## src/rtl/pipe_pkg.sv

```systemverilog
// Shared types, default geometry and the gap-mask helper for the pipe field.
package pipe_pkg;

  typedef enum logic [1:0] {
    IDLE = 2'd0,
    RUN  = 2'd1,
    HALT = 2'd2
  } state_t;

  localparam int DEF_ROWS = 16;
  localparam int DEF_COLS = 16;
  // Widest column the helper can build; real columns use the low ROWS bits.
  localparam int MAX_ROWS = 64;

  // Column mask: ones everywhere in 0..rows-1 except a gap_h-row hole.
  // The hole start folds raw values past the last legal position back into range.
  function automatic logic [MAX_ROWS-1:0] gap_mask(input logic [3:0] raw,
                                                   input int rows,
                                                   input int gap_h);
    int gmax;
    int gap_top;
    logic [MAX_ROWS-1:0] m;
    gmax    = rows - gap_h;
    gap_top = (int'(raw) < gmax) ? int'(raw) : int'(raw) - gmax;
    m       = '0;
    for (int r = 0; r < MAX_ROWS; r++) begin
      m[r] = (r < rows) && !((r >= gap_top) && (r < gap_top + gap_h));
    end
    return m;
  endfunction

endpackage

```

## src/rtl/pipe_column_gen.sv

```systemverilog
// Combinational random-sample to pipe-column mask generator.
module pipe_column_gen
  import pipe_pkg::*;
#(
  parameter int ROWS  = DEF_ROWS,
  parameter int GAP_H = 4
) (
  input  logic [3:0]      raw,
  output logic [ROWS-1:0] mask
);

  logic [MAX_ROWS-1:0] full_mask;
  // Rows above ROWS are always zero from the helper; tied off here.
  logic                unused_hi;

  // Build the full-width mask and keep the rows this field actually has.
  always_comb begin
    full_mask = gap_mask(raw, ROWS, GAP_H);
    mask      = full_mask[ROWS-1:0];
    unused_hi = ^full_mask[MAX_ROWS-1:ROWS];
  end

endmodule

```

## src/rtl/pipe_scroller.sv

```systemverilog
// Pipe field builder/scroller: FSM, spawn counter and column shift register.
module pipe_scroller
  import pipe_pkg::*;
#(
  parameter int ROWS     = DEF_ROWS,
  parameter int COLS     = DEF_COLS,
  parameter int GAP_H    = 4,
  parameter int SPACING  = 6,
  parameter int BIRD_COL = 3
) (
  input  logic                 clk,
  input  logic                 reset,
  input  logic                 tick,
  input  logic                 start,
  input  logic                 crash,
  input  logic [9:0]           rnd,
  output logic [COLS*ROWS-1:0] grid,
  output logic [ROWS-1:0]      bird_col,
  output logic                 score_pulse,
  output logic                 running
);

  localparam int CNT_W = (SPACING > 2) ? $clog2(SPACING) : 1;
  localparam logic [CNT_W-1:0] CNT_LAST = CNT_W'(SPACING - 1);

  state_t                 state_p1;
  logic [COLS*ROWS-1:0]   grid_p1;
  logic [CNT_W-1:0]       cnt_p1;
  logic                   pulse_p1;

  logic [ROWS-1:0]        spawn_mask;
  logic [ROWS-1:0]        insert_col;
  logic [COLS*ROWS-1:0]   grid_shifted;
  logic                   pipe_reaching_bird;
  // Only the low nibble of the LFSR picks the gap.
  logic                   unused_rnd_hi;

  pipe_column_gen #(
    .ROWS  (ROWS),
    .GAP_H (GAP_H)
  ) u_column_gen (
    .raw  (rnd[3:0]),
    .mask (spawn_mask)
  );

  // Next-column selection and the one-column-left shifted field.
  always_comb begin
    unused_rnd_hi      = ^rnd[9:4];
    insert_col         = (cnt_p1 == CNT_LAST) ? spawn_mask : '0;
    grid_shifted       = {insert_col, grid_p1[COLS*ROWS-1:ROWS]};
    pipe_reaching_bird = |grid_p1[(BIRD_COL+1)*ROWS +: ROWS];
  end

  // Game FSM with field, spawn counter and score pulse registers.
  always_ff @(posedge clk) begin
    if (reset) begin
      state_p1 <= IDLE;
      grid_p1  <= '0;
      cnt_p1   <= '0;
      pulse_p1 <= 1'b0;
    end else begin
      pulse_p1 <= 1'b0;
      case (state_p1)
        IDLE, HALT: begin
          if (start) begin
            state_p1 <= RUN;
            grid_p1  <= '0;
            cnt_p1   <= '0;
          end
        end
        RUN: begin
          if (crash) begin
            state_p1 <= HALT;
          end else if (tick) begin
            grid_p1  <= grid_shifted;
            cnt_p1   <= (cnt_p1 == CNT_LAST) ? '0 : cnt_p1 + 1'b1;
            pulse_p1 <= pipe_reaching_bird;
          end
        end
        default: state_p1 <= IDLE;
      endcase
    end
  end

  assign grid        = grid_p1;
  assign score_pulse = pulse_p1;
  assign bird_col    = grid_p1[BIRD_COL*ROWS +: ROWS];
  assign running     = (state_p1 == RUN);

endmodule

```

## config.mk

```make
export PLATFORM = ihp-sg13g2
export DESIGN_NAME = pipe_scroller
export DESIGN_NICKNAME = d
export VERILOG_FILES = /design/src/rtl/pipe_pkg.sv /design/src/rtl/pipe_column_gen.sv /design/src/rtl/pipe_scroller.sv
export SDC_FILE = /design/constraint.sdc
export NUM_CORES = 1
export LEC_CHECK = 0
export ABC_AREA = 1
export CAP_MARGIN = 20
export CORE_ASPECT_RATIO = 1.75
export CORE_UTILIZATION = 42
export DETAILED_ROUTE_END_ITERATION = 8
export DONT_BUFFER_PORTS = 1
export RECOVER_POWER = 25
export SYNTH_ARGS = -nofsm -noshare
export SYNTH_HDL_FRONTEND = slang
export SYNTH_SLANG_ARGS = --single-unit
```

## constraint.sdc

```tcl
create_clock -name clk -period 2.8 [get_ports clk]
set_input_delay 0.56 -clock clk [delete_from_list [all_inputs] [get_ports clk]]
set_output_delay 0.56 -clock clk [all_outputs]
set_load 0.1 [all_outputs]
```

After elaboration in Yosys (flattened, before gate mapping):

Cells that the tools add are included.

* flip-flop bits (word level): 262
* input port bits: 15
* output and inout port bits: 274
* logic and storage cells: 102

* $add $sub $neg: 3
* magnitude comparators: 33
* equality and inequality tests: 7
* mux-type cells: 14
* bitwise logic cells: 2
* reduce and logical (&&, ||, !) cells: 39

Operator list (count)
* $mux W256: 3
* $pmux W256 S2: 1
* $ge A5 B32 Y1 const A: 8
* $lt A5 B32 Y1 const A: 8
* $ge A4 B32 Y1 const A: 4
* $lt A4 B32 Y1 const A: 4
* $ge A3 B32 Y1 const A: 2
* $lt A3 B32 Y1 const A: 2
* $add A32 B4 Y32 const B: 1
* $ge A1 B32 Y1 const A: 1
* $ge A2 B32 Y1 const A: 1
* $lt A1 B32 Y1 const A: 1
* $lt A2 B32 Y1 const A: 1
* $mux W32: 1
* $logic_and A1 B1 Y1: 16
* $logic_not A1 Y1: 16
* $mux W16: 1
* $reduce_or A16 Y1: 1
* $mux W3: 4
* $ne A2 B2 Y1 const B: 4
* $pmux W3 S2: 1
* $sub A4 B4 Y5 const B: 1
* $lt A4 B4 Y1 const B: 1
* $mux W2: 2
* other kinds (12): 13

Logic depth before layout (Yosys ltp):

Gate-level depths: netlist of the first run.

* depth in word-level cells: 10
* mapped depth: 12
* mapped depth without buffers: 7

Cells and area by module:

From an unflattened synthesis of the first run, not the netlist that was laid out.

* cells, all modules: 1779
* area total of the unflattened synthesis: 24873.6 µm²

By module, submodules not included
* pipe_scroller: instances 1, cells an instance 1747, area an instance 24630.5 µm², seq. area each 12835.1 µm²
* pipe_column_gen: instances 1, cells an instance 32, area an instance 243.1 µm², seq. area each 0.0 µm²

Least setup slack after synthesis of the first run:

No wires, ideal clock.

* path kind: register to output
* start: register grid_p1[48] (netlist: grid[48])
* end: output port grid[48]
* arrival: 0.881 ns
* data required time: 2.240 ns
* slack: 1.359 ns
* stages on the path, launching flop included: 2
* buffers on the path: 1
* path through: dfrbpq_1 -> buf_1

RTL lines
* start, declared: line pipe_scroller.sv:27 `logic [COLS*ROWS-1:0] grid_p1;`
* start signal, assigned: line pipe_scroller.sv:75 `grid_p1 <= grid_shifted;`
* end, declared: line pipe_scroller.sv:17 `output logic [COLS*ROWS-1:0] grid,`

No word-level cell between the ends.

Worst setup path in the final report of the first run:

* start: register state_p1[0]
* end: register grid_p1[72] (netlist: grid[72])

* word-level cells in the longest chain between the ends: 4
* elaborated cells between the ends (all ways): 10
* those cells by class: 5 x eq/ne; 1 x mux; 4 x reduce/logical

Ends and longest elaborated chain
* start, declared: line pipe_scroller.sv:26 `state_t state_p1;`
* start signal, assigned: line pipe_scroller.sv:57 `state_p1 <= IDLE;`
* start signal, assigned: line pipe_scroller.sv:66 `state_p1 <= RUN;`
* start signal, assigned: line pipe_scroller.sv:73 `state_p1 <= HALT;`
* $eq A2 B2 Y1 or $logic_not A2 Y1 (tied branches): line pipe_scroller.sv:63 `case (state_p1)`
* $reduce_or A2 Y1: line pipe_scroller.sv:63
* $ne A2 B2 Y1 (no line) or $reduce_bool A2 Y1 (tied branches)
* $reduce_and A4 Y1 (no line)

Several ways; a longest one is shown, not always the timed one.
A chain may end at the register's enable or synchronous reset.

==> reports/results.ini, run 1 <==
[cts]
cts_resized=0
cts_tree=built
cts.clk_slew.worst_paths_ns=0.03
numCtsBuffers=42
clkLatencyLatePin_ns=0.27
cts_setup_buffers=0
cts_sinks=262
ctsHoldBuffers=0
max-clock-path-buffers=3
htreeDepth=3
cts-root-buf=buf_16

[synth]
ys.warnings.count=1
synth_flop_cell=dfrbpq_1
yosys-top-cells-count=dfrbpq_1, nand2_1, a21oi_1
netlist_area_mm2=0.02060
ys_seq_area_share_pct=62.33
synth_cell_types=27
post-synth-top-count-cell=dfrbpq_1
avgSynthCellArea_um2=18.59
yosys_register_bits=262
yosys-top-cells-area=dfrbpq_1, a21oi_1, a22oi_1
synth_cells=1108
synth_top_area_cell=dfrbpq_1
netlist.area_leader.share_pct=62.33

[worst_hold_path]
min_path_type=reg -> reg

[floorplan]
io_pins=289
core_area_mm2=0.04862
fp.dieW_um=202.4
taps=0
start_util_pct=42.36
rows=77
die_area_mm2=0.06637
die_y_um=327.9

[global_route]
grtUsageTotal_pct=9.079
grt_pass1_vias=8321
grt_pass1_wl_mm=67.54
grt_max_degree=136
grt_overflow_total=0
antenna_found_initial=0

[route]
drt_pre_antenna_iters=4
vias=8688
drt_iter0_drc=657
post_drt_via_cell_ratio=6.059
wire_per_inst_um=31.88
drc=0
ant_nets=0
drt-total-wl_mm=45.72

[critical_path]
worstPathMaxFanout=8
cp-start-kind=flip-flop
critical_path.slowest_cell=nor2_1
required_ns=2.93
path_class=reg -> reg
critPathMostFrequentCell=buf_1
cp_cell_sequence=inv_1, nor2_1, nand2_2, nor2b_2, buf_1, buf_1, buf_1, buf_1, buf_1, a22oi_1, nor2_1
end_kind=flip-flop
slowest_delay_ns=0.32
crit_arrival_ns=2.30

[pwr]
power.static_leakage_nw=1647
ir_drop_mv=3.606
powerDensity_mw_per_mm2=406.6

[cells_and_area]
nFillCells=2727
area_growth_pct=17.72
final_cell_count_no_fill=1434
n_antenna_cell=0
fin_nets=1443
stdcell_area_mm2=0.02424
layout-drive-gt1-share_pct=3.975

[sta]
fin_crit_sh_pct=77.66
post-route-min-period_ns=2.175
worst_pin_slew_ns=0.9515
rsz0062_at_grt=no
fin_tns_setup_ns=0
hold_viol_final=0
setup_viol=0
skew_ns=0.006944
drv_slew=0
postLayoutSetupSlackWorst_ns=0.6254
whs_ns=0.3207
drv_fanout=0
max_freq_mhz=459.9
max_slew_margin_pct=62.05

[flow_run]
maxCapViolCount=0

[placed_design]
postPlaceCellArea_mm2=0.02202
placedCellCount=1382
gp_congestion=0.5737
place_hpwl_mm=35.95
port-buffer-count=0
place_ws_ns=0.7155

[outcome]
status=finished clean

cell type report:
cell class	instances	area, um^2	area share, %
clock buffer	49	2223	9.168
clock inverter	1	7.258	0.02994
inverter	8	43.55	0.1796
multi-input combinational	715	6218	25.65
sequential	262	12840	52.94
tie	262	1901	7.843
timing repair buffer	137	1016	4.191
cell usage in the layout, fill, tap and decap left out, drive strengths merged, types with 4 or more instances in the layout:
master,instances
a21oi,150
nand2,168
dfrbpq,262
a22oi,113
nor4,4
nand3,20
o21ai,128
nor2,118
buf,186
inv,9
tiehi,262
per-layer routing:
layer   up-vias  part of all wire, %  routed length [um]  global-route usage (%)
Metal5        -                    0                   0                       0
Metal4        0                  4.5                2046                  0.3688
Metal3      231                   41               18830                   12.86
Metal2     4018                   54               24850                   24.48
Metal1     4439                    -                   -                       -
worst max-delay path, delay by kind of cell (launching register included):
| family | cells | cell delay [ns] |
|---|---|---|
| buffers and inverters | 6 | 1.02 |
| AOI/OAI and AO/OA | 1 | 0.12 |
| and+or+nand+nor | 4 | 0.70 |
| DFF | 1 | 0.18 |
logic make-up after synthesis:
logic type,count (synthesis),synth area share (%)
AO/OA/AOI/OAI,392,18.26
AND/OR/NAND/NOR,320,11.72
flip-flops,262,62.33
buffers and inverters,130,7.437
XOR/XNOR,3,0.2115
other,1,0.03525
path summary, 6_finish.rpt:
path,start,to,slack (ns),depth (start not counted)
hold / removal,cnt_p1[2],cnt_p1[2],0.32,2
setup / recovery,state_p1[0],grid[72],0.63,11
setup reg to reg,state_p1[0],grid[72],0.63,11
hold reg to reg,cnt_p1[2],cnt_p1[2],0.32,2
through the flow:
stage,power [mW],util (%)
floorplan,6.141,-
global placement,6.190,45.25
detailed placement,6.200,45.29
CTS,9.908,49.88
global route,10.11,49.87
finish,9.857,49.87
sequential cells by signal, summed over array words and instances (netlist names):
register and cells:
cnt_p1 3, grid 256, state_p1 2, score_pulse 1
where the power goes:
group | switching, mW | internal, mW
combinational | 0.246 | 0.0907
sequential | 0.578 | 5.25
clock | 1.15 | 2.54
total | 1.98 | 7.88
Power figures use the tool's default switching activity.
==> inputs of run 2 (changes only) <==
--- a/config.mk
+++ b/config.mk
@@ -5,7 +5,7 @@
 export SDC_FILE = /design/constraint.sdc
 export NUM_CORES = 1
 export LEC_CHECK = 0
-export ABC_AREA = 1
+export ABC_AREA = 0
 export CAP_MARGIN = 20
 export CORE_ASPECT_RATIO = 1.75
 export CORE_UTILIZATION = 42
==> constraint.sdc (replaced) <==
create_clock -name clk -period 1.8 [get_ports clk]
set_input_delay 0.36 -clock clk [delete_from_list [all_inputs] [get_ports clk]]
set_output_delay 0.36 -clock clk [all_outputs]
set_load 0.1 [all_outputs]
==> reports/results.ini, run 2 <==
[outcome]
status=finished clean

[cells_and_area]
layout-drive-gt1-share_pct=5.498
largest_register_ffs=256
mostFrequentLayoutCells=dfrbpq_1, tiehi, nand2_1
final_cell_count_no_fill=1455
area_growth_pct=19.61
n_antenna_cell=0
fin_nets=1464
final_util_pct=50.68
nFillCells=2693

[route]
post_drt_via_cell_ratio=6.120
drt-total-wl_mm=47.48
metal2_length_mm=26.09
wire_per_inst_um=32.63
ant_nets=0
vias=8904
drt_pre_antenna_iters=4
drt_iter0_drc=632
dr_wl_metal4_mm=1.594
drc=0
wl_metal3_mm=19.80

[placed_design]
place_hpwl_mm=36.91
port-buffer-count=0
place_ws_ns=0.2546
placedCellCount=1405
gp_congestion=0.5594

[pwr]
powerDensity_mw_per_mm2=570.9
ir_drop_mv=6.179
p_seq_share_pct=56.3
clockPowerShare_pct=40.9
p_sw_mw=2.087
power_frac_comb_pct=2.8
power.static_leakage_nw=1623
sw_frac_of_total_pct=14.88
p_total_mw=14.03
p_int_mw=11.94

[sta]
setup_viol=0
hold_viol_final=0
fin_tns_setup_ns=0
max_freq_mhz=668.1
drv_fanout=0
drv_slew=0
postLayoutSetupSlackWorst_ns=0.3033
rsz0062_at_grt=no
fin_crit_sh_pct=83.15
post-route-min-period_ns=1.497
worst_pin_slew_ns=0.5513
max_slew_margin_pct=78.01
skew_ns=0.01523

[critical_path]
path_class=reg -> reg
end_kind=flip-flop
rrSetupSlack_ns=0.30
cp.buffers_inverters=5
required_ns=1.93
critPathMostFrequentCell=buf_1
cp-start-kind=flip-flop
cp_cell_sequence=nand2b_2, inv_4, a22oi_1, buf_2, buf_1, buf_1, buf_1, nand2_1, a21oi_1
worst-path-stages=9
crit_family=buffers and inverters
ff2ff_path_depth=9
cp-endpoint=grid[123]
reg2reg_from=state_p1[1]
critical_path.slowest_cell=buf_1
crit_arrival_ns=1.63
regToRegEndpoint=grid[123]
slowest_delay_ns=0.19
critPathLaunch=state_p1[1]
worstPathMaxFanout=8

[floorplan]
taps=0
fp.dieW_um=202.2
die_area_mm2=0.06623
io_pins=289
die_y_um=327.6
start_util_pct=42.37
core_area_mm2=0.04848
rows=77

[cts]
max-clock-path-buffers=3
htreeDepth=3
ctsHoldBuffers=0
cts_setup_buffers=0
numCtsBuffers=42
cts_resized=0
cts_sinks=262
cts-root-buf=buf_16
clkLatencyLatePin_ns=0.27
cts_tree=built
cts.clk_slew.worst_paths_ns=0.02

[synth]
avgSynthCellArea_um2=18.71
ys_seq_area_share_pct=62.49
synth_top_area_cell=dfrbpq_1
post-synth-top-count-cell=dfrbpq_1
netlist_area_mm2=0.02054
synth_cells=1098
yosys-top-cells-count=dfrbpq_1, nand2_1, a21oi_1
synth_flop_cell=dfrbpq_1
netlist.area_leader.share_pct=62.49
yosys_register_bits=262
yosys-top-cells-area=dfrbpq_1, a21oi_1, a22oi_1
ys.warnings.count=1
synth_cell_types=28

[global_route]
grt_pass1_wl_mm=69.52
grtUsageTotal_pct=9.436
grt_pass1_vias=8630
antenna_found_initial=0
grt_max_degree=264
grt_overflow_total=0

[flow_run]
maxCapViolCount=0

[worst_hold_path]
min_path_type=in -> reg

## run 2: cell families (layout without fill, tap and decap cells)
family	count (synthesis)	in the layout	share of synthesized area, %
AND/OR/NAND/NOR	431	431	16.94
AO/OA/AOI/OAI	268	268	12.83
flip-flops	262	262	62.49
buffers and inverters	129	225	7.094
multiplexers	6	6	0.5301
other	1	262	0.03534
XOR/XNOR	1	1	0.07067
## run 2: worst register-to-register path, stage delays in order (launching register included)
cell and delay [ns]:
dfrbpq_1 0.17, nand2b_2 0.14, inv_4 0.09, a22oi_1 0.13, buf_2 0.18, buf_1 0.11, buf_1 0.17, buf_1 0.19
nand2_1 0.10, a21oi_1 0.10
## run 2: how the worst min path moves through the flow
stage                start           to  slack (ns)  cells past startpoint
6_report             reset    grid[182]        0.15                      1
5_1_grt              reset    grid[182]        0.11                      1
4_1_cts              reset    grid[189]        0.14                      1
3_5_place_dp   state_p1[1]  state_p1[1]        0.30                      2
3_3_place_gp   state_p1[1]  state_p1[1]        0.29                      2
2_1_floorplan  state_p1[1]  state_p1[1]        0.28                      2
## run 2: through the flow
stage | area (um^2) | hold slack (ns)
after floorplan | 22440 | 0.2790
after global placement | 22350 | 0.2938
after detailed placement | 22360 | 0.2973
after CTS | 24590 | 0.1411
after global routing | 24570 | 0.1084
final | 24570 | 0.1546
## run 2: routing by layer
metal | vias up | global-route usage (%) | share of wire [%]
Metal5 | - | 0 | 0
Metal4 | 2 | 0.1609 | 3.4
Metal3 | 240 | 13.43 | 42
Metal2 | 4182 | 25.57 | 55
Metal1 | 4480 | - | -
## run 2: layout make-up
class	instances	area (um^2)	area share, %
clock buffers	49	2223	9.046
clock inverters	1	7.258	0.02954
inverters	4	27.22	0.1108
multi-input cells	706	6243	25.41
flip-flops and latches	262	12840	52.24
tie cells	262	1901	7.739
repair buffers	171	1334	5.428
## run 2: power by group through the flow
stage	clock network, mW	logic [mW]	registers [mW]
6_report	5.74	0.390	7.90
5_1_grt	6.01	0.437	7.89
4_1_cts	5.80	0.375	7.89
3_5_place_dp	0	0.374	7.96
3_3_place_gp	0	0.368	7.96
2_1_floorplan	0	0.397	7.96
==> inputs of run 3 (changes only) <==
==> constraint.sdc (replaced) <==
create_clock -name clk -period 1.55 [get_ports clk]
set_input_delay 0.31 -clock clk [delete_from_list [all_inputs] [get_ports clk]]
set_output_delay 0.31 -clock clk [all_outputs]
set_load 0.1 [all_outputs]
==> reports/results.ini, run 3 (synthesis gave the netlist of run 2 again) <==
[critical_path]
worstPathMaxFanout=8
critical_path.slowest_cell=buf_1
cp-start-kind=flip-flop
crit_arrival_ns=1.54
required_ns=1.68
slowest_delay_ns=0.21
path_class=reg -> reg
crit_family=buffers and inverters
cp_cell_sequence=nand2b_2, inv_4, a22oi_1, buf_2, buf_1, buf_1, nand2_1, a21oi_1
cp.buffers_inverters=4
end_kind=flip-flop
critPathMostFrequentCell=buf_1

[outcome]
status=finished clean

[cells_and_area]
nFillCells=2694
final_cell_count_no_fill=1504
area_growth_pct=21.89
stdcell_area_mm2=0.02504
layout-drive-gt1-share_pct=6.383
mostFrequentLayoutCells=dfrbpq_1, tiehi, buf_1
fin_nets=1513
final_util_pct=51.65
largest_register_ffs=256
n_antenna_cell=0

[global_route]
grt_pass1_vias=8832
grt_overflow_total=0
grtUsageTotal_pct=9.557
antenna_found_initial=0
grt_pass1_wl_mm=70.83
grt_max_degree=264

[sta]
setup_viol=0
worst_pin_slew_ns=0.5423
whs_ns=0.1202
postLayoutSetupSlackWorst_ns=0.1369
skew_ns=0.005841
fin_tns_setup_ns=0
max_freq_mhz=707.6
hold_viol_final=0
max_slew_margin_pct=78.37
fin_crit_sh_pct=91.17
post-route-min-period_ns=1.413
drv_slew=0
rsz0062_at_grt=no
drv_fanout=0

[route]
drt_iter0_drc=701
drc=0
post_drt_via_cell_ratio=6.021
wire_per_inst_um=31.81
drt-total-wl_mm=47.84
drt_pre_antenna_iters=4
vias=9056
ant_nets=0

[floorplan]
taps=0
die_y_um=327.6
rows=77
die_area_mm2=0.06623
fp.dieW_um=202.2
start_util_pct=42.37
core_area_mm2=0.04848
io_pins=289

[flow_run]
maxCapViolCount=0

[cts]
cts-root-buf=buf_16
clkLatencyLatePin_ns=0.26
cts_tree=built
cts.clk_slew.worst_paths_ns=0.02
ctsHoldBuffers=0
cts_sinks=262
cts_resized=0
cts_setup_buffers=0
htreeDepth=3
numCtsBuffers=42
max-clock-path-buffers=3

[placed_design]
gp_congestion=0.5707
placedCellCount=1454
postPlaceCellArea_mm2=0.02290
port-buffer-count=0
place_hpwl_mm=37.31
place_ws_ns=0.1415

[pwr]
ir_drop_mv=6.642
p_total_mw=16.35
powerDensity_mw_per_mm2=653.2
power.static_leakage_nw=1595

[worst_hold_path]
min_path_type=in -> reg

-- run 3: path summary, 6_finish.rpt --
| path | from | endpoint | slack, ns | cells past startpoint |
|---|---|---|---|---|
| setup / recovery | state_p1[1] | grid[204] | 0.14 | 8 |
| hold / removal | reset | grid[182] | 0.12 | 1 |
| setup reg to reg | state_p1[1] | grid[204] | 0.14 | 8 |
| hold reg to reg | grid[115] | grid[115] | 0.29 | 2 |
-- run 3: cell type report --
| cell class | instances | area, um^2 | share of cell area [%] |
|---|---|---|---|
| tie cells | 262 | 1901 | 7.594 |
| clock inverters | 1 | 7.258 | 0.02899 |
| inverters | 4 | 27.22 | 0.1087 |
| repair buffers | 220 | 1802 | 7.196 |
| flip-flops and latches | 262 | 12840 | 51.26 |
| multi-input cells | 706 | 6243 | 24.93 |
| clock buffers | 49 | 2223 | 8.877 |
-- run 3: layer usage --
metal / GRT usage, % / vias up / wire, um / part of all wire, %
Metal3: 13.46 / 215 / 19780 / 41
Metal1: - / 4587 / - / -
Metal5: 0 / - / 0 / 0
Metal4: 0.09388 / 0 / 1353 / 2.8
Metal2: 26.14 / 4254 / 26710 / 56
-- run 3: where the power goes --
part | switching, mW | total (mW) | internal [mW]
Combinational | 0.351 | 0.480 | 0.129
Clock | 2.11 | 6.71 | 4.60
Sequential | 0.00201 | 9.17 | 9.17
Total | 2.46 | 16.4 | 13.9
